<file path="config.mk">
export PLATFORM = ihp-sg13g2
export DESIGN_NAME = reflet_timer
export DESIGN_NICKNAME = d
export VERILOG_FILES = /design/src/rtl/reflet_timer.sv
export SDC_FILE = /design/constraint.sdc
export NUM_CORES = 1
export LEC_CHECK = 0
export ABC_AREA = 1
export BUFFER_PORTS_ARGS = -buffer_cell sg13g2_buf_2
export CORE_AREA = 35 35 167 170
export CTS_BUF_LIST = sg13g2_buf_8
export DETAILED_ROUTE_END_ITERATION = 8
export DIE_AREA = 0 0 202 205
export PLACE_DENSITY_LB_ADDON = 0.1
export SETUP_SLACK_MARGIN = 0.2
export SLEW_MARGIN = 30
export SYNTH_ARGS = -nofsm -noshare
export SYNTH_HDL_FRONTEND = slang
export SYNTH_SLANG_ARGS = --single-unit
export TNS_END_PERCENT = 30
</file>
<file path="constraint.sdc">
create_clock -name clk -period 2.2 [get_ports clk]
set_input_delay 0.44 -clock clk [delete_from_list [all_inputs] [get_ports clk]]
set_output_delay 0.44 -clock clk [all_outputs]
set_load 0.1 [all_outputs]
</file>
<file path="src/rtl/reflet_timer.sv">
// Memory-mapped countdown timer with a prescaler, one-shot/auto-reload modes and a level interrupt.
// Read data is registered and forced to zero when unselected so responders can be OR-combined.
module reflet_timer #(
    parameter int unsigned         wordsize  = 16,
    parameter logic [wordsize-1:0] base_addr = 16'hFF00
) (
    input  logic                clk,
    input  logic                reset,
    input  logic                enable,
    input  logic [wordsize-1:0] addr,
    input  logic [wordsize-1:0] data_in,
    input  logic                write_en,
    output logic [wordsize-1:0] data_out,
    output logic                int_out
);

    localparam int unsigned         Bytes = wordsize / 8;
    localparam logic [wordsize-1:0] Step  = wordsize'(Bytes);
    localparam logic [wordsize-1:0] Span  = wordsize'(5 * Bytes);
    localparam logic [wordsize-1:0] One   = wordsize'(1);

    // ctrl bits: [0] run, [1] auto_reload, [2] int_en
    logic [2:0]          ctrl_q, ctrl_d;
    logic [wordsize-1:0] prescale_q, prescale_d;
    logic [wordsize-1:0] reload_q, reload_d;
    logic [wordsize-1:0] count_q, count_d;
    logic [wordsize-1:0] pcnt_q, pcnt_d;
    logic                expired_q, expired_d;

    logic [wordsize-1:0] offset, index, rdata;
    logic [2:0]          reg_idx;
    logic                sel, wr, tick, expire;

    always_comb begin
        offset  = addr - base_addr;
        index   = offset / Step;
        sel     = (addr >= base_addr) && (offset < Span) && (index * Step == offset);
        reg_idx = index[2:0];
        wr      = write_en && sel && enable;
    end

    always_comb begin
        tick   = enable && ctrl_q[0] && (pcnt_q == prescale_q);
        expire = tick && (count_q == '0);

        ctrl_d     = ctrl_q;
        prescale_d = prescale_q;
        reload_d   = reload_q;
        count_d    = count_q;
        pcnt_d     = pcnt_q;
        expired_d  = expired_q;

        if (enable && ctrl_q[0]) begin
            pcnt_d = tick ? '0 : pcnt_q + One;
        end

        if (tick) begin
            if (count_q != '0) begin
                count_d = count_q - One;
            end else if (ctrl_q[1]) begin
                count_d = reload_q;
            end else begin
                ctrl_d[0] = 1'b0;
            end
        end

        // Bus writes are applied after the tick so a write overrides the tick's update.
        if (wr) begin
            case (reg_idx)
                3'd0: ctrl_d     = data_in[2:0];
                3'd1: prescale_d = data_in;
                3'd2: reload_d   = data_in;
                3'd3: begin
                    count_d = data_in;
                    pcnt_d  = '0;
                end
                3'd4: begin
                    if (data_in[0]) begin
                        expired_d = 1'b0;
                    end
                end
                default: ;
            endcase
        end

        // A new expiry beats a simultaneous clear.
        if (expire) begin
            expired_d = 1'b1;
        end
    end

    always_comb begin
        rdata = '0;
        if (sel) begin
            case (reg_idx)
                3'd0:    rdata = {{(wordsize - 3){1'b0}}, ctrl_q};
                3'd1:    rdata = prescale_q;
                3'd2:    rdata = reload_q;
                3'd3:    rdata = count_q;
                3'd4:    rdata = {{(wordsize - 1){1'b0}}, expired_q};
                default: rdata = '0;
            endcase
        end
    end

    always_ff @(posedge clk) begin
        if (!reset) begin
            ctrl_q     <= '0;
            prescale_q <= '0;
            reload_q   <= '0;
            count_q    <= '0;
            pcnt_q     <= '0;
            expired_q  <= 1'b0;
            data_out   <= '0;
            int_out    <= 1'b0;
        end else begin
            ctrl_q     <= ctrl_d;
            prescale_q <= prescale_d;
            reload_q   <= reload_d;
            count_q    <= count_d;
            pcnt_q     <= pcnt_d;
            expired_q  <= expired_d;
            data_out   <= rdata;
            if (enable) begin
                int_out <= expired_d & ctrl_d[2];
            end
        end
    end

endmodule

</file>
==> results of run 1 <==
## power by group through the flow
stage / registers (mW) / clock network, mW / logic [mW]
2_1_floorplan: 2.11 / 0 / 0.0454
3_3_place_gp: 2.11 / 0 / 0.0874
3_5_place_dp: 2.11 / 0 / 0.0884
4_1_cts: 2.09 / 1.03 / 0.0889
5_1_grt: 2.09 / 1.08 / 0.103
6_report: 2.09 / 1.01 / 0.0924
## cells in the final DEF, fill, tap and decap left out, types with 3 or more instances in the layout
| cell | count |
|---|---|
| buf_8 | 17 |
| a22oi_1 | 17 |
| nand2b_1 | 9 |
| a21oi_1 | 70 |
| xor2_1 | 9 |
| nand3_1 | 21 |
| a21o_1 | 6 |
| xnor2_1 | 9 |
| nor2_2 | 4 |
| nand2_1 | 72 |
| buf_1 | 28 |
| inv_1 | 89 |
| nor4_1 | 6 |
| nor3_1 | 26 |
| o21ai_1 | 62 |
| nor3_2 | 3 |
| nor2_1 | 46 |
| nand3b_1 | 3 |
| a221oi_1 | 10 |
| nand4_1 | 11 |
| buf_2 | 60 |
| tiehi | 85 |
| nor2b_1 | 13 |
| dfrbpq_1 | 85 |
| and2_1 | 4 |
## metal layers
metal	wire [µm]	vias up	GRT usage (%)
Metal5	0	-	0
Metal2	9390	2061	14.5
Metal1	-	2337	-
Metal4	704	0	0
Metal3	9400	144	10.9
## final cells by class
type,count,share of cell area (%)
repair buffers,89,7.47
inverters,78,4.16
clock buffers,17,3.93
clock inverters,11,0.587
tie cells,85,6.05
multi-input cells,407,37.0
flip-flops and latches,85,40.8
## sequential cells by signal, summed over array words and instances (netlist names)
name,cells
ctrl_q,3
pcnt_q,16
expired_q,1
reload_q,16
prescale_q,16
data_out,16
count_q,16
int_out,1
## cell families after synthesis
kind of cell	synth area share, %
flops	48.8
simple gates	22.3
other cells	0.0851
compound gates	18.8
xor+xnor	3.06
buf+inv	6.85
## metrics by stage
stage	setup slack, ps	hold WS [ps]
floorplan	478	277
global placement	146	285
detailed placement	178	286
CTS	361	298
global route	229	313
finish	371	294
## synthesized netlist by cell type (all sizes together) (10+ instances only)
| library cell | n |
|---|---|
| nand2b | 10 |
| a22oi | 17 |
| buf | 22 |
| a221oi | 10 |
| o21ai | 62 |
| nor2 | 50 |
| dfrbpq | 85 |
| nand4 | 11 |
| inv | 78 |
| nand2 | 72 |
| nand3 | 21 |
| nor3 | 29 |
| nor2b | 14 |
| a21oi | 70 |
## repair_timing
item	in CTS	in global routing
setup endpoints to repair	0	1
hold buffers	0	0
setup buffers	0	1
## tightest hold or removal path, stage by stage (launching register included)
cell      delay [ps]
dfrbpq_1         180
nand3b_1          40
o21ai_1           40
## worst max path at each step
stage | startpoint | end | slack, ps | depth (start not counted)
after floorplan | enable | pcnt_q[15]$_SDFF_PN0_ | 480 | 9
after global placement | addr[5] | prescale_q[10]$_SDFFE_PN0P_ | 150 | 11
after detailed placement | addr[5] | prescale_q[10]$_SDFFE_PN0P_ | 180 | 11
after CTS | count_q[0]$_SDFF_PN0_ | count_q[12]$_SDFF_PN0_ | 360 | 13
after global routing | count_q[0]$_SDFF_PN0_ | count_q[12]$_SDFF_PN0_ | 230 | 14
final | count_q[0]$_SDFF_PN0_ | count_q[12]$_SDFF_PN0_ | 370 | 14
==> impl_results.md, run 1 <==
- ANT cells: 0
- Tot GR Track Use: 6.24%
- Sw power: 0.494 mW
- Depth of the most critical reg-to-reg path: 14
- Max-fanout violation count: 1
- Clk buf depth: 2
- Fin area: 0.0102 mm²
- Crit path DAT: 1940 ps
- DP HPWL: 16,000 µm
- Global route total overflow: 0
- Internal power: 2.69 mW
- Clock sinks: 85
- Net Sw Frac: 15.5%
- Critical path's slowest cell: dfrbpq_1
- Final nets: 799
- Buffers added on ports: 52
- Multi-input gate area: 0.00377 mm²
- Gate Count Post-Synth: 593
- Sequential Area: 0.00416 mm²
- Resized cells post-CTS: 0
- Cells after DPL: 743
- Routed vias/inst: 5.88
- Area post-placement: 0.00973 mm²
- Largest net degree at the start of global routing: 17
- YS warnings: 1
- Max Fclk: 547 MHz
- Worst hold start: int_out$_SDFFE_PN0P_
- Post-synthesis cell type count: 27
- Synth top area share: 48.8%
- Final period util: 83.1%
- GP Congestion: 0.530
- Area Growth Syn to Fin: 19.6%
- VDD IR max: 3210 µV
- Worst path cell trace: nor2_2, nand2_1, nor2_1, nand2_1, nor2_2, nand2_1, nor2_2, nand2_1, nor2_1, nand4_1, buf_2, xnor2_1, nand2_1, a21oi_1
- # DRC: 0
- Most frequent CP cell: nand2_1
- Average wire per standard cell: 25.3 µm
- Flop2flop setup slack: 370 ps
- Power Total: 3.19 mW
- Startpoint Class: register
- CTS root buf: buf_8
- Htree depth: 4
- Leak Pwr: 455 nW
- Core Util, Final: 60.3%
- Via Count: 4,542
- Category of the most critical setup path: register to register
- TritonCTS buffer count: 17
- Clock share of power: 31.6%
- Tap cells: 0
- Initial antenna violation count: 0
- Top Family by Delay on Critical Path: simple AND/OR/NAND/NOR gates
- Initial core utilization: 50.4%
- Failing checks: fanout limit
- Synth area leaders: dfrbpq_1 (49%), a21oi_1 (7.4%), o21ai_1 (6.6%)
- R2r endpoint: count_q[12]$_SDFF_PN0_
- Die Height: 205 µm
- Core box area: 0.0169 mm²
- Drt first pass iters: 5
- Rel. slew slack: 82.7%
- RSZ-0062 raised after global routing: false
- Post-synth top flop: dfrbpq_1
- Top-Level Pins: 53
- CP Capture Type: register
- Non-filler cells in the finished layout: 772
- Slew Viols, Final: 0
- Worst slew pin tran: 434 ps
- Hold Path Sink: int_out$_SDFFE_PN0P_
- Crit Path Max Fanout: 6
- Worst-Skew Late Latency: 230 ps
- Yosys reg bits: 85
- First-pass GRT wire length: 29,900 µm
- Sequential share of the synthesized area: 48.8%
- Worst Path Required: 2310 ps
- Row Count: 34
- Number of global-route vias before repair: 4,453
- Clock transition at path regs: 30 ps
- Syn Std Cell Area: 0.00853 mm²
- Synthesized area per cell: 14.4 µm²
- Setup violations, final: 0
- Fillcell total: 956
- Sequential power share: 65.5%
- Period minus WS final: 1830 ps
- Antenna Nets Post-Route: 0
- RR Startpoint: count_q[0]$_SDFF_PN0_
- Hold Path Stages: 2
- Layout cell share with drive strength beyond 1: 11.3%
- Total negative slack: 0 ps
- CTS tree: done
- Status: finished with violations
- Routed WL: 19,500 µm
- Comb pwr share: 2.9%
- Final hold viol count: 0
- Drt initial violations: 271
- Worst Skew: 6.48 ps
- Power per cell area: 313 mW/mm²
- Maxcap violations: 0
- Die X: 202 µm
- DIE AREA: 0.0414 mm²
- Post-synth top area cell: dfrbpq_1
- Slowest stage delay, CP: 230 ps
- CP Buf/Inv Count: 1
- Hold crit path type: register to register
Note: power is estimated with default switching activity, not from simulation.
==> inputs of run 2 (changes only) <==
Clock period 2.2 ns to 1.5 ns, I/O delays scaled along.
==> impl_results.md, run 2 (synthesized netlist as in run 1, its figures left out) <==
- Category of the most critical setup path: register to register
- Power per cell area: 394 mW/mm²
- Drt initial violations: 421
- Worst Path Required: 1600 ps
- GP Congestion: 0.541
- Max-fanout violation count: 1
- Final hold slack: 271 ps
- ANT cells: 0
- RSZ-0062 raised after global routing: true
- Via Count: 5,201
- Buffers added on ports: 52
- Depth of the most critical reg-to-reg path: 15
- CTS tree: done
- Initial core utilization: 50.4%
- Status: finished with violations
- Clock transition at path regs: 30 ps
- DIE AREA: 0.0414 mm²
- Clock sinks: 85
- Final hold viol count: 0
- Hold crit path type: input pin to register
- Maxcap violations: 0
- Largest net degree at the start of global routing: 17
- Core Util, Final: 70.6%
- Worst hold start: data_in[10]
- Worst Skew: 9.18 ps
- Clk buf depth: 2
- Hold-fix buffers at CTS: 0
- Max Fclk: 620 MHz
- Most frequent cells in the layout: buf_1 (149), tiehi (85), inv_1 (83), buf_2 (81), dfrbpq_1 (76)
- Hold Path Sink: reload_q[10]$_SDFFE_PN0P_
- TritonCTS buffer count: 17
- First-pass GRT wire length: 32,900 µm
- Row Count: 34
- Area Growth Syn to Fin: 40.1%
- Final Worst Setup Slack: -113 ps
- Final nets: 956
- Leak Pwr: 377 nW
- Top-Level Pins: 53
- CP Capture Type: register
- Htree depth: 4
- RR Startpoint: pcnt_q[1]$_SDFF_PN0_
- Crit Path Max Fanout: 4
- Worst-Skew Late Latency: 230 ps
- Period minus WS final: 1610 ps
- VDD IR max: 10,600 µV
- Number of global-route vias before repair: 4,980
- CTS root buf: buf_8
- DP HPWL: 17,100 µm
- Core box area: 0.0169 mm²
- # DRC: 0
- Average wire per standard cell: 23.7 µm
- Layout cell share with drive strength beyond 1: 20.9%
- Initial antenna violation count: 0
- Flop2flop setup slack: -110 ps
- Setup violations, final: 19
- Rel. slew slack: 91.1%
- Global route total overflow: 0
- Die X: 202 µm
- Slew Viols, Final: 0
- Antenna Nets Post-Route: 0
- Drt first pass iters: 5
- Tap cells: 0
- Tot GR Track Use: 6.83%
- Failing checks: fanout limit, setup timing
- Hold Path Stages: 3
- Die Height: 205 µm
- R2r endpoint: pcnt_q[7]$_SDFF_PN0_
- Most common cell after layout, fill and taps aside: buf_1
- Startpoint Class: register
- Worst slew pin tran: 223 ps
- Routed WL: 22,100 µm
- Final period util: 108%
- Crit path DAT: 1710 ps
- Routed vias/inst: 5.57
run 2: cell count changes in the layout (fill, tap and decap cells not counted), sizes merged:
cell / previous run / this run
inv: 89 / 93
buf: 106 / 263
run 2: layout make-up:
| cell class | instances | area (µm²) |
|---|---|---|
| sequential | 85 | 4180 |
| clock inverter | 15 | 81.6 |
| clock buffer | 17 | 401 |
| multi-input combinational | 407 | 4020 |
| fill | 843 | 4960 |
| inverter | 78 | 450 |
| tie | 85 | 617 |
| timing repair buffer | 246 | 2190 |
run 2: timing repair:
item,4_1_cts,5_1_grt
endpoints found under the hold margin,0,0
gates resized for setup,22,55
pin swaps,16,17
setup buffers,50,13
setup endpoints to repair,66,66
run 2: worst max-delay path by stage:
stage,start,to,slack [ps]
final,pcnt_q[1]$_SDFF_PN0_,pcnt_q[7]$_SDFF_PN0_,-110
after global placement,enable,pcnt_q[15]$_SDFF_PN0_,-140
after detailed placement,enable,pcnt_q[15]$_SDFF_PN0_,-220
after CTS,ctrl_q[0]$_SDFF_PN0_,count_q[12]$_SDFF_PN0_,20
after floorplan,enable,pcnt_q[15]$_SDFF_PN0_,-80
after global routing,ctrl_q[0]$_SDFF_PN0_,pcnt_q[7]$_SDFF_PN0_,-220
run 2: report_power, final:
part	switching, mW	internal, mW
clock	0.629	0.856
sequential	0.00000520	3.07
combinational	0.105	0.0509
run 2: worst max-delay path, stage by stage (launching register included):
cell and delay [ps]:
dfrbpq_1 220, inv_1 70, buf_1 90, nor3_2 110
nand4_1 190, buf_1 110, buf_1 70, buf_1 70
buf_1 70, buf_1 60, buf_1 60, buf_1 70
buf_2 90, nor2_2 80, nor2_2 50, nor3_2 80
run 2: per-layer routing:
| layer | track usage, % | routed length (µm) | share of wire [%] | up-vias |
|---|---|---|---|---|
| Metal5 | 0 | 3 | 0.014 | - |
| Metal4 | 0.115 | 1540 | 7.0 | 2 |
| Metal3 | 11.0 | 9740 | 44 | 254 |
| Metal2 | 16.9 | 10800 | 49 | 2285 |
| Metal1 | - | - | - | 2660 |
run 2: stage by stage:
stage	instances	instance area [µm²]	total power, mW	worst slack, ps	TNS (ps)
after floorplan	677	9200	3.17	-81.4	-128
after global placement	838	10700	3.24	-143	-4430
after detailed placement	838	10700	3.24	-219	-6710
after CTS	920	11600	4.71	22.8	0
after global routing	933	11900	4.82	-216	-3250
final	933	11900	4.71	-113	-843
